--- config.mk ---
export PLATFORM = ihp-sg13g2
export DESIGN_NAME = rom_image_writer
export DESIGN_NICKNAME = d
export VERILOG_FILES = /design/src/rtl/rom_writer_pkg.sv /design/src/rtl/rom_strobe_timer.sv /design/src/rtl/rom_image_writer.sv
export SDC_FILE = /design/constraint.sdc
export NUM_CORES = 1
export LEC_CHECK = 0
export BUFFER_PORTS_ARGS = -buffer_cell sg13g2_buf_4
export CORE_MARGIN = 25
export CORE_UTILIZATION = 50
export CTS_CLUSTER_DIAMETER = 120
export DETAILED_ROUTE_END_ITERATION = 6
export PLACE_DENSITY = 0.79
export SETUP_SLACK_MARGIN = 0.1
export SLEW_MARGIN = 20
export SYNTH_ARGS = -nofsm -noshare
export SYNTH_HDL_FRONTEND = slang
export SYNTH_HIERARCHICAL = 1
export SYNTH_SLANG_ARGS = --single-unit
export TNS_END_PERCENT = 10
--- constraint.sdc ---
create_clock -name clk_i -period 3.35 [get_ports clk_i]
set_input_delay 0.5025 -clock clk_i [delete_from_list [all_inputs] [get_ports clk_i]]
set_output_delay 0.5025 -clock clk_i [all_outputs]
set_load 0.1 [all_outputs]
--- src/rtl/rom_writer_pkg.sv ---
// rtl/rom_writer_pkg.sv - shared FSM states, default timing constants and lane slice helper
package rom_writer_pkg;

  localparam int DEF_LANE_W    = 8;
  localparam int DEF_WE_CYCLES = 4;
  localparam int DEF_RD_CYCLES = 2;
  localparam int MAX_WORD_W    = 256;

  typedef enum logic [3:0] {
    S_IDLE, S_LOAD, S_SETUP, S_PULSE, S_HOLD, S_RDWAIT, S_CHECK, S_DONE, S_ERROR
  } state_e;

  // Lane k lands in the low bits; caller truncates to its lane width.
  function automatic logic [MAX_WORD_W-1:0] lane_slice(input logic [MAX_WORD_W-1:0] w,
                                                        input int unsigned k,
                                                        input int unsigned lane_w);
    return w >> (k * lane_w);
  endfunction

endpackage

--- src/rtl/rom_strobe_timer.sv ---
// rtl/rom_strobe_timer.sv - loadable down-counter timing the write strobe and read-back wait
module rom_strobe_timer #(
  parameter int W = 3
) (
  input  logic         clk_i,
  input  logic         rst_n_i,
  input  logic         load_i,
  input  logic [W-1:0] load_val_i,
  output logic         expire_o
);

  logic [W-1:0] cnt_q;

  // Loading N gives N cycles in the timed state, the last one flagged by expire_o.
  always_ff @(posedge clk_i or negedge rst_n_i) begin
    if (!rst_n_i)            cnt_q <= '0;
    else if (load_i)         cnt_q <= load_val_i - W'(1);
    else if (cnt_q != '0)    cnt_q <= cnt_q - W'(1);
  end

  assign expire_o = (cnt_q == '0);

endmodule

--- src/rtl/rom_image_writer.sv ---
// rtl/rom_image_writer.sv - streams instruction words into byte-lane ROM chips with optional verify
module rom_image_writer
  import rom_writer_pkg::*;
#(
  parameter int WORD_W    = 48,
  parameter int LANE_W    = DEF_LANE_W,
  parameter int ADDR_W    = 16,
  parameter int DEPTH     = 2**ADDR_W,
  parameter int WE_CYCLES = DEF_WE_CYCLES,
  parameter int RD_CYCLES = DEF_RD_CYCLES,
  localparam int LANES    = WORD_W / LANE_W,
  localparam int LANE_IW  = (LANES > 1) ? $clog2(LANES) : 1
) (
  input  logic              clk_i,
  input  logic              rst_n_i,
  input  logic              start_i,
  input  logic              par_mode_i,
  input  logic              verify_i,
  input  logic              in_valid_i,
  output logic              in_ready_o,
  input  logic [WORD_W-1:0] in_word_i,
  input  logic              in_last_i,
  output logic [ADDR_W-1:0] rom_addr_o,
  output logic [WORD_W-1:0] rom_wdata_o,
  input  logic [WORD_W-1:0] rom_rdata_i,
  output logic [LANES-1:0]  rom_lane_sel_o,
  output logic              rom_we_n_o,
  output logic              rom_oe_n_o,
  output logic              busy_o,
  output logic              done_o,
  output logic              error_o,
  output logic              err_overflow_o,
  output logic [LANE_IW-1:0] err_lane_o,
  output logic [ADDR_W:0]   word_count_o
);

  localparam int CNT_W = ADDR_W + 1;
  localparam int TMR_W = $clog2(((WE_CYCLES > RD_CYCLES) ? WE_CYCLES : RD_CYCLES) + 1);

  state_e              state_q, state_d;
  logic                par_q, par_d, ver_q, ver_d, last_q, last_d, ovf_q, ovf_d;
  logic [LANE_IW-1:0]  lane_q, lane_d, err_lane_q, err_lane_d;
  logic [ADDR_W-1:0]   addr_q, addr_d;
  logic [WORD_W-1:0]   wdata_q, wdata_d;
  logic [CNT_W-1:0]    wcnt_q, wcnt_d;
  logic                tmr_load, tmr_expire, advance, full;
  logic [TMR_W-1:0]    tmr_val;
  logic [LANES-1:0]    lane_sel, mism;
  logic [LANE_IW-1:0]  first_bad;

  rom_strobe_timer #(.W(TMR_W)) u_timer (
    .clk_i      (clk_i),
    .rst_n_i    (rst_n_i),
    .load_i     (tmr_load),
    .load_val_i (tmr_val),
    .expire_o   (tmr_expire)
  );

  assign full = (wcnt_q == CNT_W'(DEPTH));

  always_comb begin
    lane_sel = '0;
    if (state_q inside {S_SETUP, S_PULSE, S_HOLD, S_RDWAIT, S_CHECK})
      lane_sel = par_q ? '1 : (LANES'(1) << lane_q);
  end

  // Only chips enabled for this strobe take part in the read-back compare.
  always_comb begin
    mism      = '0;
    first_bad = '0;
    for (int k = 0; k < LANES; k++)
      mism[k] = lane_sel[k] &&
                (LANE_W'(lane_slice(MAX_WORD_W'(wdata_q), k, LANE_W)) !=
                 LANE_W'(lane_slice(MAX_WORD_W'(rom_rdata_i), k, LANE_W)));
    for (int k = LANES - 1; k >= 0; k--)
      if (mism[k]) first_bad = LANE_IW'(k);
  end

  always_comb begin
    state_d    = state_q;
    par_d      = par_q;
    ver_d      = ver_q;
    last_d     = last_q;
    ovf_d      = ovf_q;
    lane_d     = lane_q;
    err_lane_d = err_lane_q;
    addr_d     = addr_q;
    wdata_d    = wdata_q;
    wcnt_d     = wcnt_q;
    tmr_load   = 1'b0;
    tmr_val    = TMR_W'(WE_CYCLES);
    advance    = 1'b0;
    case (state_q)
      S_IDLE, S_DONE, S_ERROR: if (start_i) begin
        par_d      = par_mode_i;
        ver_d      = verify_i;
        addr_d     = '0;
        wcnt_d     = '0;
        ovf_d      = 1'b0;
        err_lane_d = '0;
        state_d    = S_LOAD;
      end
      S_LOAD: if (in_valid_i) begin
        if (full) begin
          ovf_d   = 1'b1;
          state_d = S_ERROR;
        end else begin
          wdata_d = in_word_i;
          last_d  = in_last_i;
          lane_d  = '0;
          state_d = S_SETUP;
        end
      end
      S_SETUP: begin
        tmr_load = 1'b1;
        state_d  = S_PULSE;
      end
      S_PULSE: if (tmr_expire) state_d = S_HOLD;
      S_HOLD: begin
        if (ver_q) begin
          tmr_load = 1'b1;
          tmr_val  = TMR_W'(RD_CYCLES);
          state_d  = S_RDWAIT;
        end else begin
          advance = 1'b1;
        end
      end
      S_RDWAIT: if (tmr_expire) state_d = S_CHECK;
      S_CHECK: begin
        if (|mism) begin
          err_lane_d = first_bad;
          state_d    = S_ERROR;
        end else begin
          advance = 1'b1;
        end
      end
      default: state_d = S_IDLE;
    endcase

    if (advance) begin
      if (!par_q && lane_q != LANE_IW'(LANES - 1)) begin
        lane_d  = lane_q + LANE_IW'(1);
        state_d = S_SETUP;
      end else begin
        wcnt_d = wcnt_q + CNT_W'(1);
        if (last_q) begin
          state_d = S_DONE;
        end else begin
          // Saturate rather than wrap; the overflow check stops the image first.
          if (addr_q != '1) addr_d = addr_q + ADDR_W'(1);
          state_d = S_LOAD;
        end
      end
    end
  end

  always_ff @(posedge clk_i or negedge rst_n_i) begin
    if (!rst_n_i) begin
      state_q    <= S_IDLE;
      par_q      <= 1'b0;
      ver_q      <= 1'b0;
      last_q     <= 1'b0;
      ovf_q      <= 1'b0;
      lane_q     <= '0;
      err_lane_q <= '0;
      addr_q     <= '0;
      wdata_q    <= '0;
      wcnt_q     <= '0;
    end else begin
      state_q    <= state_d;
      par_q      <= par_d;
      ver_q      <= ver_d;
      last_q     <= last_d;
      ovf_q      <= ovf_d;
      lane_q     <= lane_d;
      err_lane_q <= err_lane_d;
      addr_q     <= addr_d;
      wdata_q    <= wdata_d;
      wcnt_q     <= wcnt_d;
    end
  end

  assign in_ready_o     = (state_q == S_LOAD) && !full;
  assign rom_addr_o     = addr_q;
  assign rom_wdata_o    = wdata_q;
  assign rom_lane_sel_o = lane_sel;
  assign rom_we_n_o     = (state_q != S_PULSE);
  assign rom_oe_n_o     = !(state_q inside {S_RDWAIT, S_CHECK});
  assign busy_o         = !(state_q inside {S_IDLE, S_DONE, S_ERROR});
  assign done_o         = (state_q == S_DONE);
  assign error_o        = (state_q == S_ERROR);
  assign err_overflow_o = ovf_q;
  assign err_lane_o     = err_lane_q;
  assign word_count_o   = wcnt_q;

endmodule

==> impl_metrics.py, run 1 <==
metrics = {
    "finish": {
        "final_nets": 899,
        "antenna_cells": 0,
        "drive_gt1_share_pct": 28.2,
        "syn2layout_area_growth_pct": 36.4,
    },
    "sta": {
        "finalCriticalPeriod_ns": 2.13,
        "drv_fanout": 1,
        "max_freq_mhz": 470,
        "fin_ws_ns": 1.22,
        "hold_viol": 0,
        "finalClockSkew_ns": 0.00457,
        "period_share_pct": 63.5,
        "rsz0062_at_grt": "no",
        "worstMarginPinSlew_ns": 0.354,
        "setup_tns_ns": 0,
        "setup_viol": 0,
        "slew_violations": 0,
        "slew_headroom_pct": 85.9,
    },
    "routing": {
        "wl_metal2_um": 12700,
        "drt_iter0_drc": 292,
        "wl_metal3_um": 12100,
        "route.detailed.drc": 0,
        "firstDrtPassIters": 4,
        "top_layer_used": "Metal4",
        "wl_per_cell_um": 31.6,
        "vias": 4964,
        "ant_nets": 0,
        "wl_metal4_um": 732,
        "vias_per_cell": 6.14,
        "drt-total-wl_um": 25500,
    },
    "yosys": {
        "synth_seq_cells": 98,
        "synth_xor_area_share_pct": 7.24,
        "netlist_instances": 563,
        "synth_area_leader_cell": "dfrbpq_1",
        "muxShareOfSynthArea_pct": 11.2,
        "synth-compound-area-share_pct": 8.16,
        "synth_comb_area_leader": "simple AND/OR/NAND/NOR gates",
        "synth_top_area_share_pct": 47.9,
        "yosys_warnings": 4,
        "seq_area_frac_synth_pct": 47.9,
        "synth-simple-area-share_pct": 19.3,
        "synthTopCellsByArea": "dfrbpq_1, mux2_1, xor2_1",
        "syn_avg_cell_area_um2": 17.8,
        "synthFlopType": "dfrbpq_1",
        "syn_area_um2": 10000,
        "synth_cell_types": 37,
    },
    "place": {
        "dp_hpwl_um": 21400,
        "dp_slack_ns": 1.00,
        "gp_congestion": 0.607,
        "io_buffers": 199,
    },
    "grt": {
        "grt_pass1_vias": 5211,
        "grt_max_degree": 17,
        "antenna_found_initial": 0,
        "grt_pass1_wl_um": 38800,
        "gr-total-overflow": 0,
        "grt_usage_pct": 9.47,
    },
    "clocking": {
        "cts_setup_buffers": 0,
        "clockRootBuffer": "buf_8",
        "clock-sinks": 98,
        "clk_path_buf_depth": 2,
        "insertion_delay_ns": 0.30,
        "cts_tree": "done",
        "h-tree-depth": 4,
        "cts_resized": 0,
        "cts_hold_buf": 0,
        "cts_buffers": 17,
        "cts.clk_slew.worst_paths_ns": 0.03,
    },
    "floorplan": {
        "core-area_um2": 19700,
        "ios": 200,
        "dieArea_um2": 36700,
        "dieHeight_um": 192,
        "rows": 37,
        "start_util_pct": 50.8,
        "die_w_um": 192,
        "num_tap_cells": 0,
    },
    "critical_path": {
        "cp_max_fo": 8,
        "cp-end-kind": "register",
        "cp_data_arrival_time_ns": 2.30,
        "critical_path_class": "reg -> reg",
        "critPathLaunchType": "register",
        "required_ns": 3.53,
    },
    "hold_path": {
        "min_path_type": "reg -> reg",
    },
    "power": {
        "power.density_nw_per_um2": 487,
        "p_leak_nw": 499,
        "vdd_drop_max_uv": 5500,
    },
    "status": {
        "violations": "max-fanout violations",
        "status": "complete, but fails checks",
    },
    "run": {
        "cap_violations": 0,
    },
}
[stage by stage]
| stage | std cells | area, µm² | hold slack (ns) | power [W] | util (%) |
|---|---|---|---|---|---|
| 6_report | 808 | 13700 | 0.319 | 0.00666 | 69.3 |
| 5_1_grt | 808 | 13700 | 0.338 | 0.00691 | 69.3 |
| 4_1_cts | 808 | 13700 | 0.319 | 0.00667 | 69.3 |
| 3_5_place_dp | 777 | 12900 | 0.289 | 0.00557 | 65.1 |
| 3_3_place_gp | 777 | 12900 | 0.286 | 0.00552 | 65.1 |
| 2_1_floorplan | 565 | 10000 | 0.290 | 0.00474 | - |
[power breakdown]
group          total [W]  switching [W]  internal, W
sequential       0.00240       0.000268      0.00214
clock            0.00109       0.000359     0.000727
combinational    0.00317        0.00219     0.000983
total            0.00666        0.00281      0.00385
[path summary, 6_finish.rpt]
kind / from / to / slack [ns] / depth (start not counted)
setup / recovery: word_count_o[9]$_DFF_PN0_ / rom_wdata_o[7]$_DFFE_PN0P_ / 1.22 / 9
hold / removal: err_lane_o[1]$_DFFE_PN0P_ / err_lane_o[1]$_DFFE_PN0P_ / 0.32 / 1
setup reg to reg: word_count_o[9]$_DFF_PN0_ / rom_wdata_o[7]$_DFFE_PN0P_ / 1.22 / 9
hold reg to reg: err_lane_o[1]$_DFFE_PN0P_ / err_lane_o[1]$_DFFE_PN0P_ / 0.32 / 1
max in group asynchronous: rst_n_i / rom_addr_o[14]$_DFF_PN0_ / 2.13 / 4
min in group asynchronous: rst_n_i / rom_wdata_o[36]$_DFFE_PN0P_ / 0.40 / 1
[cell usage in the layout, fill, tap and decap left out, types with 3 or more instances in the layout]
master / count
a21o_1: 8
a21oi_1: 17
a221oi_1: 11
a22oi_1: 6
and2_1: 4
and4_1: 4
buf_1: 47
buf_16: 16
buf_4: 199
dfrbpq_1: 98
inv_1: 50
mux2_1: 62
nand2_1: 37
nand2b_1: 7
nand3_1: 23
nand4_1: 14
nor2_1: 38
nor2b_1: 7
nor3_1: 23
nor3_2: 3
nor4_1: 20
nor4_2: 3
o21ai_1: 34
or4_1: 9
tielo: 3
xor2_1: 50
[worst max-delay path, cell delays in order, from the launching register on]
cell      delay [ns]
dfrbpq_1        0.25
nor4_1          0.22
and4_1          0.24
and2_1          0.13
nor2b_1         0.09
nand2_1         0.15
buf_1           0.23
buf_1           0.22
buf_1           0.27
mux2_1          0.21
[layout make-up]
cell class | count | area, µm²
Timing Repair Buffer | 246 | 3230
Inverter | 37 | 203
Clock inverter | 14 | 76.2
Tie cell | 3 | 21.8
Fill cell | 883 | 6060
Multi-Input combinational cell | 393 | 4600
Sequential cell | 98 | 4800
Clock buffer | 17 | 749
[synthesized netlist by cell type, types with 2 or more instances]
master,count
nand3b_1,2
o21ai_1,34
buf_1,11
nor3_1,23
or2_1,2
buf_4,6
xor2_1,50
or3_1,2
or4_1,9
dfrbpq_1,98
nand3_1,23
nor3_2,3
buf_2,12
nor4_1,20
and2_1,4
nor2_1,38
buf_8,4
inv_1,36
and3_1,2
and4_1,4
nand2_1,37
a22oi_1,6
nor4_2,3
mux2_1,62
nand4_1,14
nor2b_1,7
a221oi_1,11
nand2b_1,7
a21oi_2,2
a21o_1,8
a21oi_1,17
[logic make-up (layout without fill, tap and decap cells)]
kind of cell	after synthesis	in the layout
simple gates	203	203
flops	98	98
compound gates	78	78
buf+inv	71	314
mux	62	62
xor+xnor	50	50
other cells	1	3
[sequential cells by signal, summed over array words and instances (netlist names)]
register        count
par_q               1
last_q              1
ver_q               1
rom_wdata_o        48
word_count_o       17
lane_q              3
u_timer/cnt_q       3
rom_addr_o         16
state_q             4
err_overflow_o      1
err_lane_o          3
[per-layer routing]
layer | GRT usage, % | vias to the layer above
Metal3 | 15.8 | 134
Metal4 | 0.122 | 0
Metal5 | 0 | -
Metal2 | 22.7 | 2289
Metal1 | - | 2541
Power figures use the tool's default switching activity.
==> inputs of run 2 (changes only) <==
==> constraint.sdc (replaced) <==
create_clock -name clk_i -period 2.2 [get_ports clk_i]
set_input_delay 0.33 -clock clk_i [delete_from_list [all_inputs] [get_ports clk_i]]
set_output_delay 0.33 -clock clk_i [all_outputs]
set_load 0.1 [all_outputs]
==> run 2 against run 1 <==
The run still ends with max-fanout violations unresolved. Critical path depth shrank 1. Sequential share of layout area shrank 0.24 points. Cell count grew 0.74%. Critical path type unchanged. Largest power group unchanged.
==> impl_metrics.py, run 2 (synthesized netlist as in run 1, its figures left out) <==
metrics = {
    "grt": {
        "grt_usage_pct": 9.55,
        "antenna_found_initial": 0,
        "grt_max_degree": 17,
        "grt_pass1_wl_um": 38900,
        "gr-total-overflow": 0,
        "grt_pass1_vias": 5188,
    },
    "power": {
        "netSwitchingFraction_pct": 42.1,
        "p_seq_share_pct": 35.9,
        "clkPwrFrac_pct": 16.3,
        "vdd_drop_max_uv": 12900,
        "power.density_nw_per_um2": 739,
        "p_sw_w": 0.00428,
        "comb_power_share_pct": 47.8,
        "internal_power_w": 0.00589,
        "p_leak_nw": 494,
    },
    "run": {
        "cap_violations": 0,
    },
    "clocking": {
        "cts_setup_buffers": 0,
        "h-tree-depth": 4,
        "cts_tree": "done",
        "cts_buffers": 17,
        "clockRootBuffer": "buf_8",
        "cts.clk_slew.worst_paths_ns": 0.03,
        "clock-sinks": 98,
        "clk_path_buf_depth": 2,
        "cts_resized": 0,
        "cts_hold_buf": 0,
        "insertion_delay_ns": 0.30,
    },
    "hold_path": {
        "min_path_type": "in -> reg",
        "holdPathStages": 3,
    },
    "finish": {
        "syn2layout_area_growth_pct": 37.4,
        "final_cell_mix": "buf_4, dfrbpq_1, mux2_1",
        "finalNonFillerCells": 814,
        "antenna_cells": 0,
        "largest_reg_flops": 48,
        "drive_gt1_share_pct": 29.0,
        "num-fill-cells": 886,
        "final_common_cell": "buf_4",
        "final_nets": 905,
    },
    "sta": {
        "finalCriticalPeriod_ns": 1.93,
        "worstMarginPinSlew_ns": 0.348,
        "rsz0062_at_grt": "no",
        "hold_viol": 0,
        "drv_fanout": 1,
        "setup_viol": 0,
        "period_share_pct": 87.7,
        "max_freq_mhz": 518,
        "finalClockSkew_ns": 0.00829,
        "slew_headroom_pct": 86.1,
        "setup_tns_ns": 0,
        "slew_violations": 0,
    },
    "place": {
        "dp_hpwl_um": 21500,
        "io_buffers": 199,
        "gp_congestion": 0.608,
        "dp.cells": 783,
    },
    "floorplan": {
        "num_tap_cells": 0,
        "dieArea_um2": 36700,
        "die_w_um": 192,
        "rows": 37,
        "dieHeight_um": 192,
        "core-area_um2": 19700,
        "ios": 200,
        "start_util_pct": 50.8,
    },
    "routing": {
        "firstDrtPassIters": 4,
        "drt_iter0_drc": 325,
        "vias_per_cell": 6.09,
        "ant_nets": 0,
        "wl_metal2_um": 13000,
        "wl_metal4_um": 813,
        "route.detailed.drc": 0,
        "wl_metal3_um": 12000,
        "wl_per_cell_um": 31.7,
        "vias": 4958,
        "drt-total-wl_um": 25800,
    },
    "critical_path": {
        "crit_top_cell": "a221oi_1",
        "crit_buf_inv": 1,
        "crit_cells": 8,
        "path_delay_family": "simple AND/OR/NAND/NOR gates",
        "cp-end-kind": "register",
        "required_ns": 2.35,
        "critical_path_class": "reg -> reg",
        "ff2ff_path_depth": 8,
        "critPathMaxStageDelay_ns": 0.25,
        "critPathLaunchType": "register",
        "cp_slowest_cell": "nor4_1",
        "cp_data_arrival_time_ns": 2.08,
        "cp_cell_sequence": "xor2_1 > nor4_1 > a221oi_1 > nor4_2 > a21o_1 > buf_1 > nand4_1 > a221oi_1",
        "cp_max_fo": 8,
    },
    "status": {
        "violations": "max-fanout violations",
        "status": "complete, but fails checks",
    },
}
run 2: changes by cell type in the layout (fill, tap and decap cells not counted):
cell / previous run / this run
buf_4: 199 / 200
buf_2: 0 / 4
nor2b_2: 0 / 1
buf_8: 1 / 3
nor2b_1: 7 / 6
buf_1: 47 / 46
run 2: power by group through the flow:
stage                     sequential, W  clock [W]  combinational (W)
final                           0.00365    0.00166            0.00486
after global routing            0.00371    0.00175            0.00511
after CTS                       0.00366    0.00168            0.00487
after detailed placement        0.00367          0            0.00486
after global placement          0.00366          0            0.00479
after floorplan                 0.00520          0            0.00201
run 2: per-stage QoR:
step           worst slack, ns  power (W)  hold slack (ns)  instance area, µm²  utilization (%)
6_report                 0.270     0.0102            0.208               13800             69.8
5_1_grt                  0.116     0.0106            0.184               13800             69.8
4_1_cts                  0.269     0.0102            0.194               13800             69.8
3_5_place_dp             0.110    0.00853            0.292               12900             65.6
3_3_place_gp             0.207    0.00845            0.285               12900             65.6
2_1_floorplan            0.239    0.00721            0.290               10000                -
run 2: worst min-delay path, stage by stage:
cell	delay (ns)
buf_4	0.06
nand2_1	0.03
o21ai_1	0.04
run 2: worst paths after layout:
path / from / slack (ns) / to
setup / recovery: rom_wdata_o[37]$_DFFE_PN0P_ / 0.27 / rom_addr_o[2]$_DFF_PN0_
hold reg to reg: err_lane_o[2]$_DFFE_PN0P_ / 0.30 / err_lane_o[2]$_DFFE_PN0P_
hold / removal: par_mode_i / 0.21 / par_q$_DFFE_PN0P_
setup reg to reg: rom_wdata_o[37]$_DFFE_PN0P_ / 0.27 / rom_addr_o[2]$_DFF_PN0_
max in group asynchronous: rst_n_i / 1.31 / word_count_o[4]$_DFF_PN0_
min in group asynchronous: rst_n_i / 0.43 / err_lane_o[2]$_DFFE_PN0P_
run 2: area by class of cell:
class                      instances  area [µm²]  area share (%)
timing repair buffer             252        3320            24.1
clock inverter                    14        76.2           0.553
tie                                3        21.8           0.158
clock buffer                      17         749            5.44
multi-input combinational        393        4600            33.4
inverter                          37         203            1.48
sequential                        98        4800            34.9
run 2: metal layers:
layer / global-route usage [%] / vias up / part of all wire [%]
Metal5: 0 / - / 0.093
Metal1: - / 2560 / -
Metal4: 0.0245 / 2 / 3.1
Metal3: 15.9 / 153 / 47
Metal2: 23.1 / 2243 / 50
==> inputs of run 3 (changes only) <==
==> constraint.sdc (replaced) <==
create_clock -name clk_i -period 2.3 [get_ports clk_i]
set_input_delay 0.345 -clock clk_i [delete_from_list [all_inputs] [get_ports clk_i]]
set_output_delay 0.345 -clock clk_i [all_outputs]
set_load 0.1 [all_outputs]
==> run 3 against run 2 <==
Clock power is 5% lower. Largest power group unchanged. Total power is 4.6% lower. Critical path depth stayed put. Flip-flop and latch count stayed put. Register-to-register slack better by 0.14 ns. The run still ends with max-fanout violations unresolved.
==> impl_metrics.py, run 3 (synthesized netlist as in run 1, its figures left out) <==
metrics = {
    "place": {
        "dp_hpwl_um": 21600,
        "io_buffers": 199,
        "gp_congestion": 0.601,
        "dp.cells": 779,
        "place_area_um2": 12900,
    },
    "grt": {
        "antenna_found_initial": 0,
        "grt_pass1_vias": 5052,
        "grt_pass1_wl_um": 38600,
        "gr-total-overflow": 0,
        "grt_usage_pct": 9.47,
        "grt_max_degree": 17,
    },
    "critical_path": {
        "cp_slowest_cell": "nor4_1",
        "crit_top_cell": "a221oi_1",
        "required_ns": 2.45,
        "rr_startpoint": "rom_wdata_o[37]$_DFFE_PN0P_",
        "cp_data_arrival_time_ns": 2.04,
        "cp_max_fo": 8,
        "setup.worst_path.start": "rom_wdata_o[37]$_DFFE_PN0P_",
        "critPathLaunchType": "register",
        "cp_cell_sequence": "xor2_1 > nor4_1 > a221oi_1 > nor4_2 > a21o_1 > buf_1 > nand4_1 > a221oi_1",
        "cp-end-kind": "register",
        "critPathMaxStageDelay_ns": 0.25,
        "critical_path_class": "reg -> reg",
    },
    "floorplan": {
        "dieArea_um2": 36700,
        "start_util_pct": 50.8,
        "num_tap_cells": 0,
        "dieHeight_um": 192,
        "die_w_um": 192,
        "rows": 37,
        "core-area_um2": 19700,
        "ios": 200,
    },
    "routing": {
        "firstDrtPassIters": 4,
        "wl_per_cell_um": 31.9,
        "ant_nets": 0,
        "route.detailed.drc": 0,
        "wl_metal4_um": 854,
        "vias": 4982,
        "top_layer_used": "Metal4",
        "vias_per_cell": 6.15,
        "wl_metal2_um": 12900,
        "drt-total-wl_um": 25800,
        "drt_iter0_drc": 469,
        "wl_metal3_um": 12000,
    },
    "sta": {
        "finalClockSkew_ns": 0.00734,
        "rsz0062_at_grt": "no",
        "setup_tns_ns": 0,
        "whs_ns": 0.207,
        "hold_viol": 0,
        "finalCriticalPeriod_ns": 1.89,
        "max_freq_mhz": 530,
        "period_share_pct": 82.0,
        "slew_headroom_pct": 85.0,
        "drv_fanout": 1,
        "slew_violations": 0,
        "setup_viol": 0,
        "worstMarginPinSlew_ns": 0.376,
    },
    "finish": {
        "drive_gt1_share_pct": 28.9,
        "stdcell_area_um2": 13700,
        "antenna_cells": 0,
        "syn2layout_area_growth_pct": 36.8,
        "final_nets": 901,
        "finalNonFillerCells": 810,
        "final_common_cell": "buf_4",
        "largest_reg_flops": 48,
        "final_cell_mix": "buf_4, dfrbpq_1, mux2_1",
        "num-fill-cells": 883,
    },
    "clocking": {
        "clockRootBuffer": "buf_8",
        "clk_path_buf_depth": 2,
        "cts.clk_slew.worst_paths_ns": 0.03,
        "cts_resized": 0,
        "clock-sinks": 98,
        "cts_setup_buffers": 0,
        "cts_tree": "done",
        "insertion_delay_ns": 0.30,
        "cts_buffers": 17,
        "cts_hold_buf": 0,
        "h-tree-depth": 4,
    },
    "power": {
        "comb_power_share_pct": 47.7,
        "internal_power_w": 0.00561,
        "vdd_drop_max_uv": 11800,
        "p_leak_nw": 499,
        "netSwitchingFraction_pct": 42.2,
        "p_sw_w": 0.00409,
        "clkPwrFrac_pct": 16.3,
        "power_w": 0.00971,
        "power.density_nw_per_um2": 708,
        "p_seq_share_pct": 36.0,
    },
    "hold_path": {
        "worstHoldStart": "par_mode_i",
        "min_path_type": "in -> reg",
    },
    "run": {
        "cap_violations": 0,
    },
    "status": {
        "status": "complete, but fails checks",
        "violations": "max-fanout violations",
    },
}
## run 3: final cells by class
type | count | area [µm²] | share of cell area (%)
clock buffers | 17 | 749 | 5.46
clock inverters | 14 | 76.2 | 0.556
inverters | 37 | 203 | 1.48
multi-input cells | 393 | 4600 | 33.6
flip-flops and latches | 98 | 4800 | 35.0
tie cells | 3 | 21.8 | 0.159
repair buffers | 248 | 3260 | 23.8
## run 3: layer usage
metal	vias to the layer above	global-route usage, %
Metal4	0	0.0122
Metal2	2282	23.3
Metal5	-	0
Metal1	2541	-
Metal3	159	15.4
## run 3: path summary, 6_finish.rpt
path	cells past startpoint	endpoint	slack [ns]
worst max-delay path	8	rom_addr_o[2]$_DFF_PN0_	0.41
worst min-delay path	3	par_q$_DFFE_PN0P_	0.21
worst max register to register	8	rom_addr_o[2]$_DFF_PN0_	0.41
worst min register to register	2	err_overflow_o$_DFFE_PN0P_	0.30
max in group asynchronous	4	rom_wdata_o[4]$_DFFE_PN0P_	1.41
min in group asynchronous	1	word_count_o[3]$_DFF_PN0_	0.25
## run 3: worst max-delay path: cells and delay by family, from the launching register on
| family | cells | cell delay, ns |
|---|---|---|
| DFF | 1 | 0.20 |
| buffers and inverters | 1 | 0.19 |
| xor gates and xnor gates | 1 | 0.11 |
| AOI/OAI and AO/OA | 3 | 0.59 |
| and+or+nand+nor | 3 | 0.64 |
## run 3: power groups by stage
stage / registers, W / clock network [W] / logic [W]
2_1_floorplan: 0.00498 / 0 / 0.00193
3_3_place_gp: 0.00350 / 0 / 0.00456
6_report: 0.00349 / 0.00158 / 0.00463
5_1_grt: 0.00356 / 0.00166 / 0.00484
4_1_cts: 0.00350 / 0.00160 / 0.00463
3_5_place_dp: 0.00351 / 0 / 0.00463
## run 3: per-stage QoR
stage               setup WS, ns  utilization [%]
CTS                        0.411             69.5
floorplan                  0.339                -
global route               0.215             69.5
finish                     0.413             69.5
global placement           0.278             65.3
detailed placement         0.249             65.3
